$ cat config.mk
export PLATFORM = ihp-sg13g2
export DESIGN_NAME = im_loader
export DESIGN_NICKNAME = d
export VERILOG_FILES = /design/src/rtl/im_loader.sv
export SDC_FILE = /design/constraint.sdc
export NUM_CORES = 1
export LEC_CHECK = 0
export ABC_AREA = 1
export BUFFER_PORTS_ARGS = -buffer_cell sg13g2_buf_2
export CAP_MARGIN = 5
export CORE_UTILIZATION = 55
export DETAILED_ROUTE_END_ITERATION = 16
export GPL_TIMING_DRIVEN = 1
export PLACE_DENSITY = 0.83
export SLEW_MARGIN = 5
export SYNTH_ARGS = -nofsm -noshare
export SYNTH_HDL_FRONTEND = slang
export SYNTH_SLANG_ARGS = --single-unit
$ cat constraint.sdc
create_clock -name clk -period 2.5 [get_ports clk]
set_input_delay 0.25 -clock clk [delete_from_list [all_inputs] [get_ports clk]]
set_output_delay 0.25 -clock clk [all_outputs]
set_load 0.01 [all_outputs]
$ cat src/rtl/im_loader.sv
// Packs a UART byte stream (SYNC, LEN_H, LEN_L, word pairs) into 16-bit instruction memory writes.
// Define IM_LOADER_CHECKSUM_EN to require a trailing XOR checksum byte over the data bytes.
module im_loader #(
   parameter int ADDR_W = 16,
   parameter int MAX_WORDS = 2048,
   parameter logic [7:0] SYNC_BYTE = 8'hA5
) (
   input  logic              clk,
   input  logic              rst_n,
   input  logic [7:0]        rx_data,
   input  logic              rx_rdy,
   output logic              clr_rx_rdy,
   output logic              im_we,
   output logic [ADDR_W-1:0] im_addr,
   output logic [15:0]       im_wdata,
   output logic              busy,
   output logic              done,
   output logic              err
);

   typedef enum logic [3:0] {
      S_IDLE,
      S_LEN_H,
      S_LEN_L,
      S_DATA_H,
      S_DATA_L,
      S_WR,
`ifdef IM_LOADER_CHECKSUM_EN
      S_CHK,
`endif
      S_FIN,
      S_ERR
   } state_t;

   localparam logic [16:0] MAX_LEN = 17'(MAX_WORDS);
   localparam logic [ADDR_W-1:0] ADDR_ONE = {{(ADDR_W-1){1'b0}}, 1'b1};

   state_t            state_q, state_d;
   logic              clr_q, clr_d;
   logic              held_q, held_d;
   logic              we_q, we_d;
   logic [ADDR_W-1:0] addr_q, addr_d;
   logic [15:0]       wdata_q, wdata_d;
   logic              busy_q, busy_d;
   logic              done_q, done_d;
   logic              err_q, err_d;
   logic [15:0]       len_q, len_d;
   logic [15:0]       cnt_q, cnt_d;
   logic [7:0]        hi_q, hi_d;
`ifdef IM_LOADER_CHECKSUM_EN
   logic [7:0]        chk_q, chk_d;
`endif

   logic              accept;
   logic              consume;
   logic [15:0]       new_len;
   logic [15:0]       cnt_inc;

   always_comb begin
      state_d = state_q;
      clr_d   = 1'b0;
      held_d  = held_q;
      we_d    = 1'b0;
      addr_d  = addr_q;
      wdata_d = wdata_q;
      busy_d  = busy_q;
      done_d  = done_q;
      err_d   = err_q;
      len_d   = len_q;
      cnt_d   = cnt_q;
      hi_d    = hi_q;
`ifdef IM_LOADER_CHECKSUM_EN
      chk_d   = chk_q;
`endif
      new_len = {len_q[15:8], rx_data};
      cnt_inc = cnt_q + 16'd1;

      accept = (state_q == S_IDLE) || (state_q == S_LEN_H) || (state_q == S_LEN_L) ||
               (state_q == S_DATA_H) || (state_q == S_DATA_L);
`ifdef IM_LOADER_CHECKSUM_EN
      accept = accept || (state_q == S_CHK);
`endif
      // held_q blocks a byte the sender keeps presenting after it was already taken
      consume = rx_rdy && !clr_q && !held_q && accept;
      clr_d   = consume;
      if (consume) begin
         held_d = 1'b1;
      end else if (!rx_rdy) begin
         held_d = 1'b0;
      end

      case (state_q)
         S_IDLE: begin
            if (consume && (rx_data == SYNC_BYTE)) begin
               state_d = S_LEN_H;
               busy_d  = 1'b1;
               done_d  = 1'b0;
               err_d   = 1'b0;
               addr_d  = '0;
               cnt_d   = '0;
`ifdef IM_LOADER_CHECKSUM_EN
               chk_d   = '0;
`endif
            end
         end
         S_LEN_H: begin
            if (consume) begin
               len_d[15:8] = rx_data;
               state_d     = S_LEN_L;
            end
         end
         S_LEN_L: begin
            if (consume) begin
               len_d = new_len;
               if ({1'b0, new_len} > MAX_LEN) begin
                  state_d = S_ERR;
               end else if (new_len == 16'd0) begin
`ifdef IM_LOADER_CHECKSUM_EN
                  state_d = S_CHK;
`else
                  state_d = S_FIN;
`endif
               end else begin
                  state_d = S_DATA_H;
               end
            end
         end
         S_DATA_H: begin
            if (consume) begin
               hi_d    = rx_data;
`ifdef IM_LOADER_CHECKSUM_EN
               chk_d   = chk_q ^ rx_data;
`endif
               state_d = S_DATA_L;
            end
         end
         S_DATA_L: begin
            if (consume) begin
               we_d    = 1'b1;
               wdata_d = {hi_q, rx_data};
`ifdef IM_LOADER_CHECKSUM_EN
               chk_d   = chk_q ^ rx_data;
`endif
               state_d = S_WR;
            end
         end
         // Write strobe is high in this state; advance the index once it has been seen
         S_WR: begin
            addr_d = addr_q + ADDR_ONE;
            cnt_d  = cnt_inc;
            if (cnt_inc == len_q) begin
`ifdef IM_LOADER_CHECKSUM_EN
               state_d = S_CHK;
`else
               state_d = S_FIN;
`endif
            end else begin
               state_d = S_DATA_H;
            end
         end
`ifdef IM_LOADER_CHECKSUM_EN
         S_CHK: begin
            if (consume) begin
               state_d = (rx_data == chk_q) ? S_FIN : S_ERR;
            end
         end
`endif
         S_FIN: begin
            done_d  = 1'b1;
            busy_d  = 1'b0;
            state_d = S_IDLE;
         end
         S_ERR: begin
            err_d   = 1'b1;
            busy_d  = 1'b0;
            state_d = S_IDLE;
         end
         default: begin
            state_d = S_IDLE;
         end
      endcase
   end

   always_ff @(posedge clk or negedge rst_n) begin
      if (!rst_n) begin
         state_q <= S_IDLE;
         clr_q   <= 1'b0;
         held_q  <= 1'b0;
         we_q    <= 1'b0;
         addr_q  <= '0;
         wdata_q <= '0;
         busy_q  <= 1'b0;
         done_q  <= 1'b0;
         err_q   <= 1'b0;
         len_q   <= '0;
         cnt_q   <= '0;
         hi_q    <= '0;
`ifdef IM_LOADER_CHECKSUM_EN
         chk_q   <= '0;
`endif
      end else begin
         state_q <= state_d;
         clr_q   <= clr_d;
         held_q  <= held_d;
         we_q    <= we_d;
         addr_q  <= addr_d;
         wdata_q <= wdata_d;
         busy_q  <= busy_d;
         done_q  <= done_d;
         err_q   <= err_d;
         len_q   <= len_d;
         cnt_q   <= cnt_d;
         hi_q    <= hi_d;
`ifdef IM_LOADER_CHECKSUM_EN
         chk_q   <= chk_d;
`endif
      end
   end

   assign clr_rx_rdy = clr_q;
   assign im_we      = we_q;
   assign im_addr    = addr_q;
   assign im_wdata   = wdata_q;
   assign busy       = busy_q;
   assign done       = done_q;
   assign err        = err_q;

endmodule

==> results of run 1 <==
[where the power goes]
| group | internal (mW) | switching [mW] | total, mW |
|---|---|---|---|
| Combinational | 0.247 | 0.352 | 0.598 |
| Clock | 0.501 | 0.355 | 0.856 |
| Sequential | 2.16 | 0.143 | 2.31 |
[flip-flops by register name (all words and copies together), names as in the netlist, 3 cells and up]
name / cells
cnt_q: 16
hi_q: 8
im_addr: 16
im_wdata: 16
len_q: 16
state_q: 3
[metrics by stage]
| step | util | setup WS [ps] | area, µm² |
|---|---|---|---|
| 6_report | 0.657 | 527 | 8160 |
| 5_1_grt | 0.657 | 302 | 8160 |
| 4_1_cts | 0.657 | 556 | 8160 |
| 3_5_place_dp | 0.619 | 567 | 7690 |
| 3_3_place_gp | 0.619 | 679 | 7690 |
| 2_1_floorplan | - | 782 | 7140 |
[placed cells by master (no fill, tap or decap)]
cell             count
sg13g2_nand2_1     105
sg13g2_dfrbpq_1     81
sg13g2_o21ai_1      71
sg13g2_inv_1        66
sg13g2_buf_2        47
sg13g2_buf_1        31
sg13g2_nand3_1      20
sg13g2_nor2_1       17
sg13g2_buf_8        16
sg13g2_xnor2_1      12
sg13g2_nor2_2        9
sg13g2_nand4_1       8
sg13g2_nand2b_1      8
sg13g2_mux2_1        8
sg13g2_inv_2         7
sg13g2_nor4_1        5
sg13g2_nor3_2        5
sg13g2_nand2_2       5
sg13g2_xor2_1        5
sg13g2_a21oi_1       5
sg13g2_nor3_1        4
sg13g2_a22oi_1       3
sg13g2_a21o_1        3
sg13g2_a221oi_1      1
sg13g2_and4_1        1
sg13g2_nor2b_1       1
sg13g2_buf_4         1
[critical path, delay by kind of cell (launching register included)]
kind,cells,cell delay [ps]
flip-flops,1,280
AND/OR/NAND/NOR,10,1250
XOR/XNOR,2,320
[final cells by class]
cell class | instances | area [µm²]
clock buffer | 17 | 392
clock inverter | 15 | 81.6
fill | 586 | 4250
inverter | 58 | 328
multi-input combinational | 296 | 2740
sequential | 81 | 3970
timing repair buffer | 78 | 651
[worst paths after layout]
kind                                       start                 endpoint  slack (ps)
max reg2reg                 cnt_q[0]$_DFFE_PN0P_   state_q[2]$_DFFE_PN0P_         530
min in group asynchronous                  rst_n          err$_DFFE_PN0P_         150
min                                       rx_rdy       held_q$_DFFE_PN0P_         110
max in group asynchronous                  rst_n  im_wdata[6]$_DFFE_PN0P_        1650
max                         cnt_q[0]$_DFFE_PN0P_   state_q[2]$_DFFE_PN0P_         530
min reg2reg                cnt_q[13]$_DFFE_PN0P_    cnt_q[13]$_DFFE_PN0P_         290
[cells by family (layout without fill, tap and decap cells)]
group           Yosys count  after routing  share of synthesized area
simple gates            188            188                      0.221
compound gates           83             83                      0.108
buf+inv                  70            168                     0.0605
mux                       8              8                     0.0203
flops                    81             81                      0.556
xor+xnor                 17             17                     0.0346
[layer usage]
metal | vias up | track usage | wire length [µm]
Metal2 | 1477 | 0.199 | 6460
Metal4 | 2 | 0.00478 | 598
Metal1 | 1702 | - | -
Metal3 | 116 | 0.117 | 5120
Metal5 | - | 0 | 1
==> metrics.md, run 1 <==
| Metric | Value |
|---|---|
| Setup Total Neg Slack | `0 ps` |
| TritonCTS Sinks | `81` |
| Number of antenna-violating nets in the routed design | `0` |
| Initial core utilization | `0.575` |
| Number of nets in the layout | `543` |
| Worst Hold Margin | `110 ps` |
| Global-route wire length before repair | `between 15000 and 20000 µm` |
| Required time of the critical path | `between 2000 and 3000 ps` |
| Count of input and output buffers | `47` |
| Clock Root Buffer | `sg13g2_buf_4` |
| Maximum number of pins on one net before global-route repair | `17` |
| Core Box Area | `12400 µm²` |
| Cell with the most instances after synthesis | `sg13g2_nand2_1` |
| Worst Skew | `4.36 ps` |
| Routability congestion estimate from global placement | `0.516` |
| Tot GR Track Use | `0.0776` |
| Maximum fanout along the worst path | `8` |
| Startpoint kind of the worst setup timing path | `flop` |
| Total setup violations reported at the end of the flow | `0` |
| Number of non-filler instances in the completed layout | `545` |
| Pleak | `approximately 320 nW` |
| Total chip power | `roughly 3.8 mW` |
| Top area cells in the synthesized netlist | `sg13g2_dfrbpq_1 56%, sg13g2_nand2_1 11%, sg13g2_o21ai_1 9.0%` |
| Gate Count Post-Synth | `between 400 and 500` |
| Clock latency on the worst-skew pair | `340 ps` |
| Die span in y | `approximately 150 µm` |
| Share of post-route cells with drive strength above 1 | `0.165` |
| H-tree levels | `4` |
| Total DRC errors in the routed layout | `0` |
| Violations in the final reports | `max-fanout violations` |
| Final hold violation count | `0` |
| Detailed Place HPWL | `between 9000 and 10000 µm` |
| Biggest area consumer among synthesized cells | `sg13g2_dfrbpq_1` |
| Max-fanout violation count | `1` |
| Min Clock Period, post-route | `about 2000 ps` |
| Sequential area share after synthesis | `0.556` |
| PostCTS Resize Cnt | `0` |
| Core Rows | `29` |
| Number of DRC violations after detailed-routing iteration 0 | `just over 300` |
| Number of buffers inserted by post-CTS setup repair | `0` |
| Ratio of routed vias to standard cells | `roughly 6.0` |
| Hold bufs inserted after CTS | `0` |
| Synthesis-to-finish area growth | `14.3%` |
| Clock transition at the registers of the reported paths | `around 40 ps` |
| Total number of tap cells | `0` |
| Mapped Avg Cell Area | `around 16 µm²` |
| Number of inserted diodes | `0` |
| Wire length per cell after detailed routing | `22.4 µm` |
| Critical path type | `reg2reg` |
| Warning count from the yosys run | `1` |
| Buffers from clock root to sink, at most | `2` |
| Area of the die | `between 20000 and 25000 µm²` |
| Post-Place Cells | `between 500 and 600` |
| Global-route congestion overflow total | `0` |
| TritonCTS clock tree | `done` |
| Measured slew at the worst slew-check pin | `around 350 ps` |
| Top cell type's share of synthesized area | `0.556` |
| Die X-Extent | `~150 µm` |
| Worst Reg2Reg Path Length in Cells | `12` |
| Number of antenna violations at the first check in global routing | `0` |
| Top-level port count | `48` |
| Synthesized net count | `458` |
| Period utilisation layout | `0.789` |
| Cell variety after synth | `25` |
| Type of destination of the critical path | `flop` |
| IR Drop Worst-Case VDD | `between 4000 and 5000 µV` |
| Depth of the worst hold-timing path | `2` |
| Slowest Stage Delay on Critical Path | `280 ps` |
| Most used flip-flop cell after synthesis | `sg13g2_dfrbpq_1` |
| Max Clock Freq | `roughly 510 MHz` |
| Number of global-route vias before repair | `between 3000 and 4000` |
| Series of cell instances along the critical path | `nand2_2 > nor3_2 > nand4_1 > nor3_2 > nand4_1 > nor3_2 > xnor2_1 > xor2_1 > nand4_1 > nand2_1 > nand2_1 > nand2_1` |
| Slowest library cell on the worst path | `sg13g2_dfrbpq_1` |
| Unrepaired setup endpoints after global routing | `no` |
| Data arrival, critical path | `between 2000 and 2500 ps` |
| Synth Cell Area | `7140 µm²` |
| Number of buffers created by CTS | `17` |
| Via total after detailed routing | `3297` |
| Overall routed net length | `12200 µm` |
| Final max-slew violation count | `0` |
| Path type of the worst min-delay path | `in2reg` |
| Flop and latch count out of synthesis | `between 80 and 90` |
| Number of iterations in the first detailed-routing pass | `4` |
| Number of max-cap violations | `0` |
| Run status | `complete, but fails checks` |
| Top post-synthesis cells by count | `105 x sg13g2_nand2_1, 81 x sg13g2_dfrbpq_1, 71 x sg13g2_o21ai_1` |
| Worst slew margin relative to its limit | `0.859` |
| Power density over the cells | `roughly 460 nW/µm²` |
No activity file was read; power rests on OpenSTA's default activity.
==> run 2: changes to the inputs <==
clock period = 2 ns   (was 2.5 ns; I/O delays follow)
==> run 2 against run 1 <==
Net effect:
- the run still ends with max-fanout violations unresolved
- non-clock buffer count grew 26
- final cell count is 4.8% higher
- die area unchanged
- clock-buffer cell count is the same
- utilization grew 1.6 points
- cell area increased by 2.5%
- first-iteration DRC count fell by 25%
- register-to-register slack got worse by 450 ps
- clock power grew 24%
- combinational power up 30%
- sequential share of layout area fell by 1.1 points
- total power rose by 25%
- critical endpoint is now im_addr[15]$_DFFE_PN0P_
- largest power group unchanged
==> metrics.md, run 2 (synthesized netlist as in run 1, its figures left out) <==
| Metric | Value |
|---|---|
| Global-route congestion overflow total | `0` |
| Number of DRC violations after detailed-routing iteration 0 | `~230` |
| Number of iterations in the first detailed-routing pass | `4` |
| Total chip power | `roughly 4.7 mW` |
| Startpoint kind of the worst setup timing path | `flop` |
| Max Clock Freq | `520 MHz` |
| Metal4 routed WL | `roughly 510 µm` |
| Die X-Extent | `~150 µm` |
| Metal3 wirelength from detailed routing | `5180 µm` |
| Fraction of power spent switching nets | `0.226` |
| TritonCTS clock tree | `done` |
| R2r setup slk | `~76 ps` |
| Clock latency on the worst-skew pair | `~330 ps` |
| Critical path type | `reg2reg` |
| Switching Power | `~1.1 mW` |
| Clk network pwr share | `0.225` |
| Worst r2r src | `im_addr[1]$_DFFE_PN0P_` |
| Part of the power in registers | `0.610` |
| Initial core utilization | `0.575` |
| Overall routed net length | `roughly 13000 µm` |
| Run status | `complete, but fails checks` |
| Worst Reg2Reg Path Length in Cells | `22` |
| Share of power burned in combinational logic | `0.166` |
| Series of cell instances along the critical path | `nand2_2 > nor2_2 > inv_2 > nor2_2 > inv_2 > nor2_2 > inv_2 > nor2_2 > inv_2 > nor2_2 > inv_2 > nor2_2 > inv_2 > nor2_2 > nand2_2 > nor2_2 > nand2_2 > nor2_2 > nand2_2 > o21ai_1 > nand2_1 > a21o_1` |
| Pleak | `between 300 and 400 nW` |
| Max-fanout violation count | `1` |
| Slowest library cell on the worst path | `sg13g2_dfrbpq_2` |
| Most common cell after layout, fill and taps aside | `sg13g2_nand2_1` |
| Core Box Area | `about 12000 µm²` |
| Power density over the cells | `564 nW/µm²` |
| Synthesis-to-finish area growth | `17.1%` |
| Number of non-filler instances in the completed layout | `571` |
| Number of antenna-violating nets in the routed design | `0` |
| Area of the die | `roughly 22000 µm²` |
| Number of antenna violations at the first check in global routing | `0` |
| Violations in the final reports | `max-fanout violations` |
| Detailed Place HPWL | `around 9400 µm` |
| Share of post-route cells with drive strength above 1 | `0.170` |
| Wire length per cell after detailed routing | `approximately 22 µm` |
| Min Clock Period, post-route | `just under 2000 ps` |
| H-tree levels | `4` |
| Buffers from clock root to sink, at most | `2` |
| Type of destination of the critical path | `flop` |
| Endpoint of the lowest-slack register-to-register path | `im_addr[15]$_DFFE_PN0P_` |
| Period utilisation layout | `0.962` |
| Tot GR Track Use | `0.0778` |
| Required time of the critical path | `around 2200 ps` |
| Measured slew at the worst slew-check pin | `roughly 310 ps` |
| Total DRC errors in the routed layout | `0` |
| Post-Place Setup Slack | `48.0 ps` |
| Clock Root Buffer | `sg13g2_buf_4` |
| Number of inserted diodes | `0` |
| Endpoint with the worst hold slack | `held_q$_DFFE_PN0P_` |
| Die span in y | `149 µm` |
| Final Instance Area | `8360 µm²` |
| Depth of the worst hold-timing path | `2` |
| Maximum fanout along the worst path | `3` |
| Kind of cell adding the most delay to the critical path | `simple AND/OR/NAND/NOR gates` |
| Number of buffers created by CTS | `17` |
| Data arrival, critical path | `between 2000 and 2500 ps` |
| Most numerous cell on the critical path | `sg13g2_nor2_2` |
| Global-route wire length before repair | `roughly 20000 µm` |
| Clock transition at the registers of the reported paths | `40 ps` |
| Worst slew margin relative to its limit | `0.876` |
| Number of global-route vias before repair | `3233` |
| Count of input and output buffers | `47` |
| Most frequent cells in the layout | `105 x sg13g2_nand2_1, 79 x sg13g2_dfrbpq_1, 71 x sg13g2_o21ai_1` |
| Number of max-cap violations | `0` |
| Worst Skew | `4.73 ps` |
| TritonCTS Sinks | `just over 80` |
| Total number of tap cells | `0` |
| Top-level port count | `48` |
| Final max-slew violation count | `0` |
| Via total after detailed routing | `roughly 3300` |
| Ratio of routed vias to standard cells | `5.75` |
| Total setup violations reported at the end of the flow | `0` |
| Metal2 layer wirelength in the final routing | `6860 µm` |
| Start point of the worst min-delay path | `rx_rdy` |
| Post-Place Cells | `between 500 and 600` |
| Path type of the worst min-delay path | `in2reg` |
| IR Drop Worst-Case VDD | `3890 µV` |
| Final hold violation count | `0` |
| Slowest Stage Delay on Critical Path | `200 ps` |
| Critical path buffer and inverter count | `6` |
| Maximum number of pins on one net before global-route repair | `17` |
| Routability congestion estimate from global placement | `a little over 0.5` |
| Setup Total Neg Slack | `0 ps` |
| Internal power consumption | `around 3.6 mW` |
| Core Rows | `29` |
| Least setup slack across all paths after layout | `75.5 ps` |
| Number of nets in the layout | `~570` |
| Cell area after placement | `roughly 7700 µm²` |
run 2: cell types whose count changed in the layout (fill, tap and decap cells not counted):
cell | before | now
sg13g2_buf_1 | 31 | 52
sg13g2_buf_2 | 47 | 52
sg13g2_dfrbpq_1 | 81 | 79
sg13g2_dfrbpq_2 | 0 | 2
run 2: layout make-up:
type,count,area [µm²]
Multi-Input combinational cell,296,2740
Inverter,58,328
Clock buffer,17,392
Fill cell,595,4050
Clock inverter,15,81.6
Timing Repair Buffer,104,849
Sequential cell,81,3970
run 2: power by group through the flow:
stage / clock (mW) / sequential [mW] / combinational, mW
final: 1.06 / 2.87 / 0.780
after global routing: 1.15 / 2.91 / 0.881
after CTS: 1.08 / 2.88 / 0.769
after detailed placement: 0 / 2.90 / 0.763
after global placement: 0 / 2.89 / 0.733
after floorplan: 0 / 2.87 / 0.516
run 2: repair_timing:
action | 4_1_cts | 5_1_grt
gates resized for setup | 0 | 2
setup buffers | 0 | 24
setup endpoints to repair | 0 | 5
hold buffers | 0 | 0
run 2: stage by stage:
step                      hold WS, ps   util
after floorplan                   268      -
after global placement            280  0.621
after detailed placement          282  0.621
after CTS                        41.6  0.659
after global routing             23.4  0.674
final                            54.2  0.674
run 2: worst max path at each step:
stage | startpoint | depth (start not counted) | to | slack, ps
finish | im_addr[1]$_DFFE_PN0P_ | 22 | im_addr[15]$_DFFE_PN0P_ | 80
global route | im_addr[1]$_DFFE_PN0P_ | 22 | im_addr[15]$_DFFE_PN0P_ | -80
CTS | im_addr[0]$_DFFE_PN0P_ | 22 | im_addr[15]$_DFFE_PN0P_ | 30
detailed placement | im_addr[0]$_DFFE_PN0P_ | 22 | im_addr[15]$_DFFE_PN0P_ | 50
global placement | im_addr[0]$_DFFE_PN0P_ | 22 | im_addr[15]$_DFFE_PN0P_ | 180
floorplan | im_addr[0]$_DFFE_PN0P_ | 22 | im_addr[15]$_DFFE_PN0P_ | 280
run 2: layer usage:
layer / share of wire / track usage
Metal2: 0.55 / 0.200
Metal3: 0.41 / 0.118
Metal4: 0.041 / 0.00332
Metal5: 0 / 0
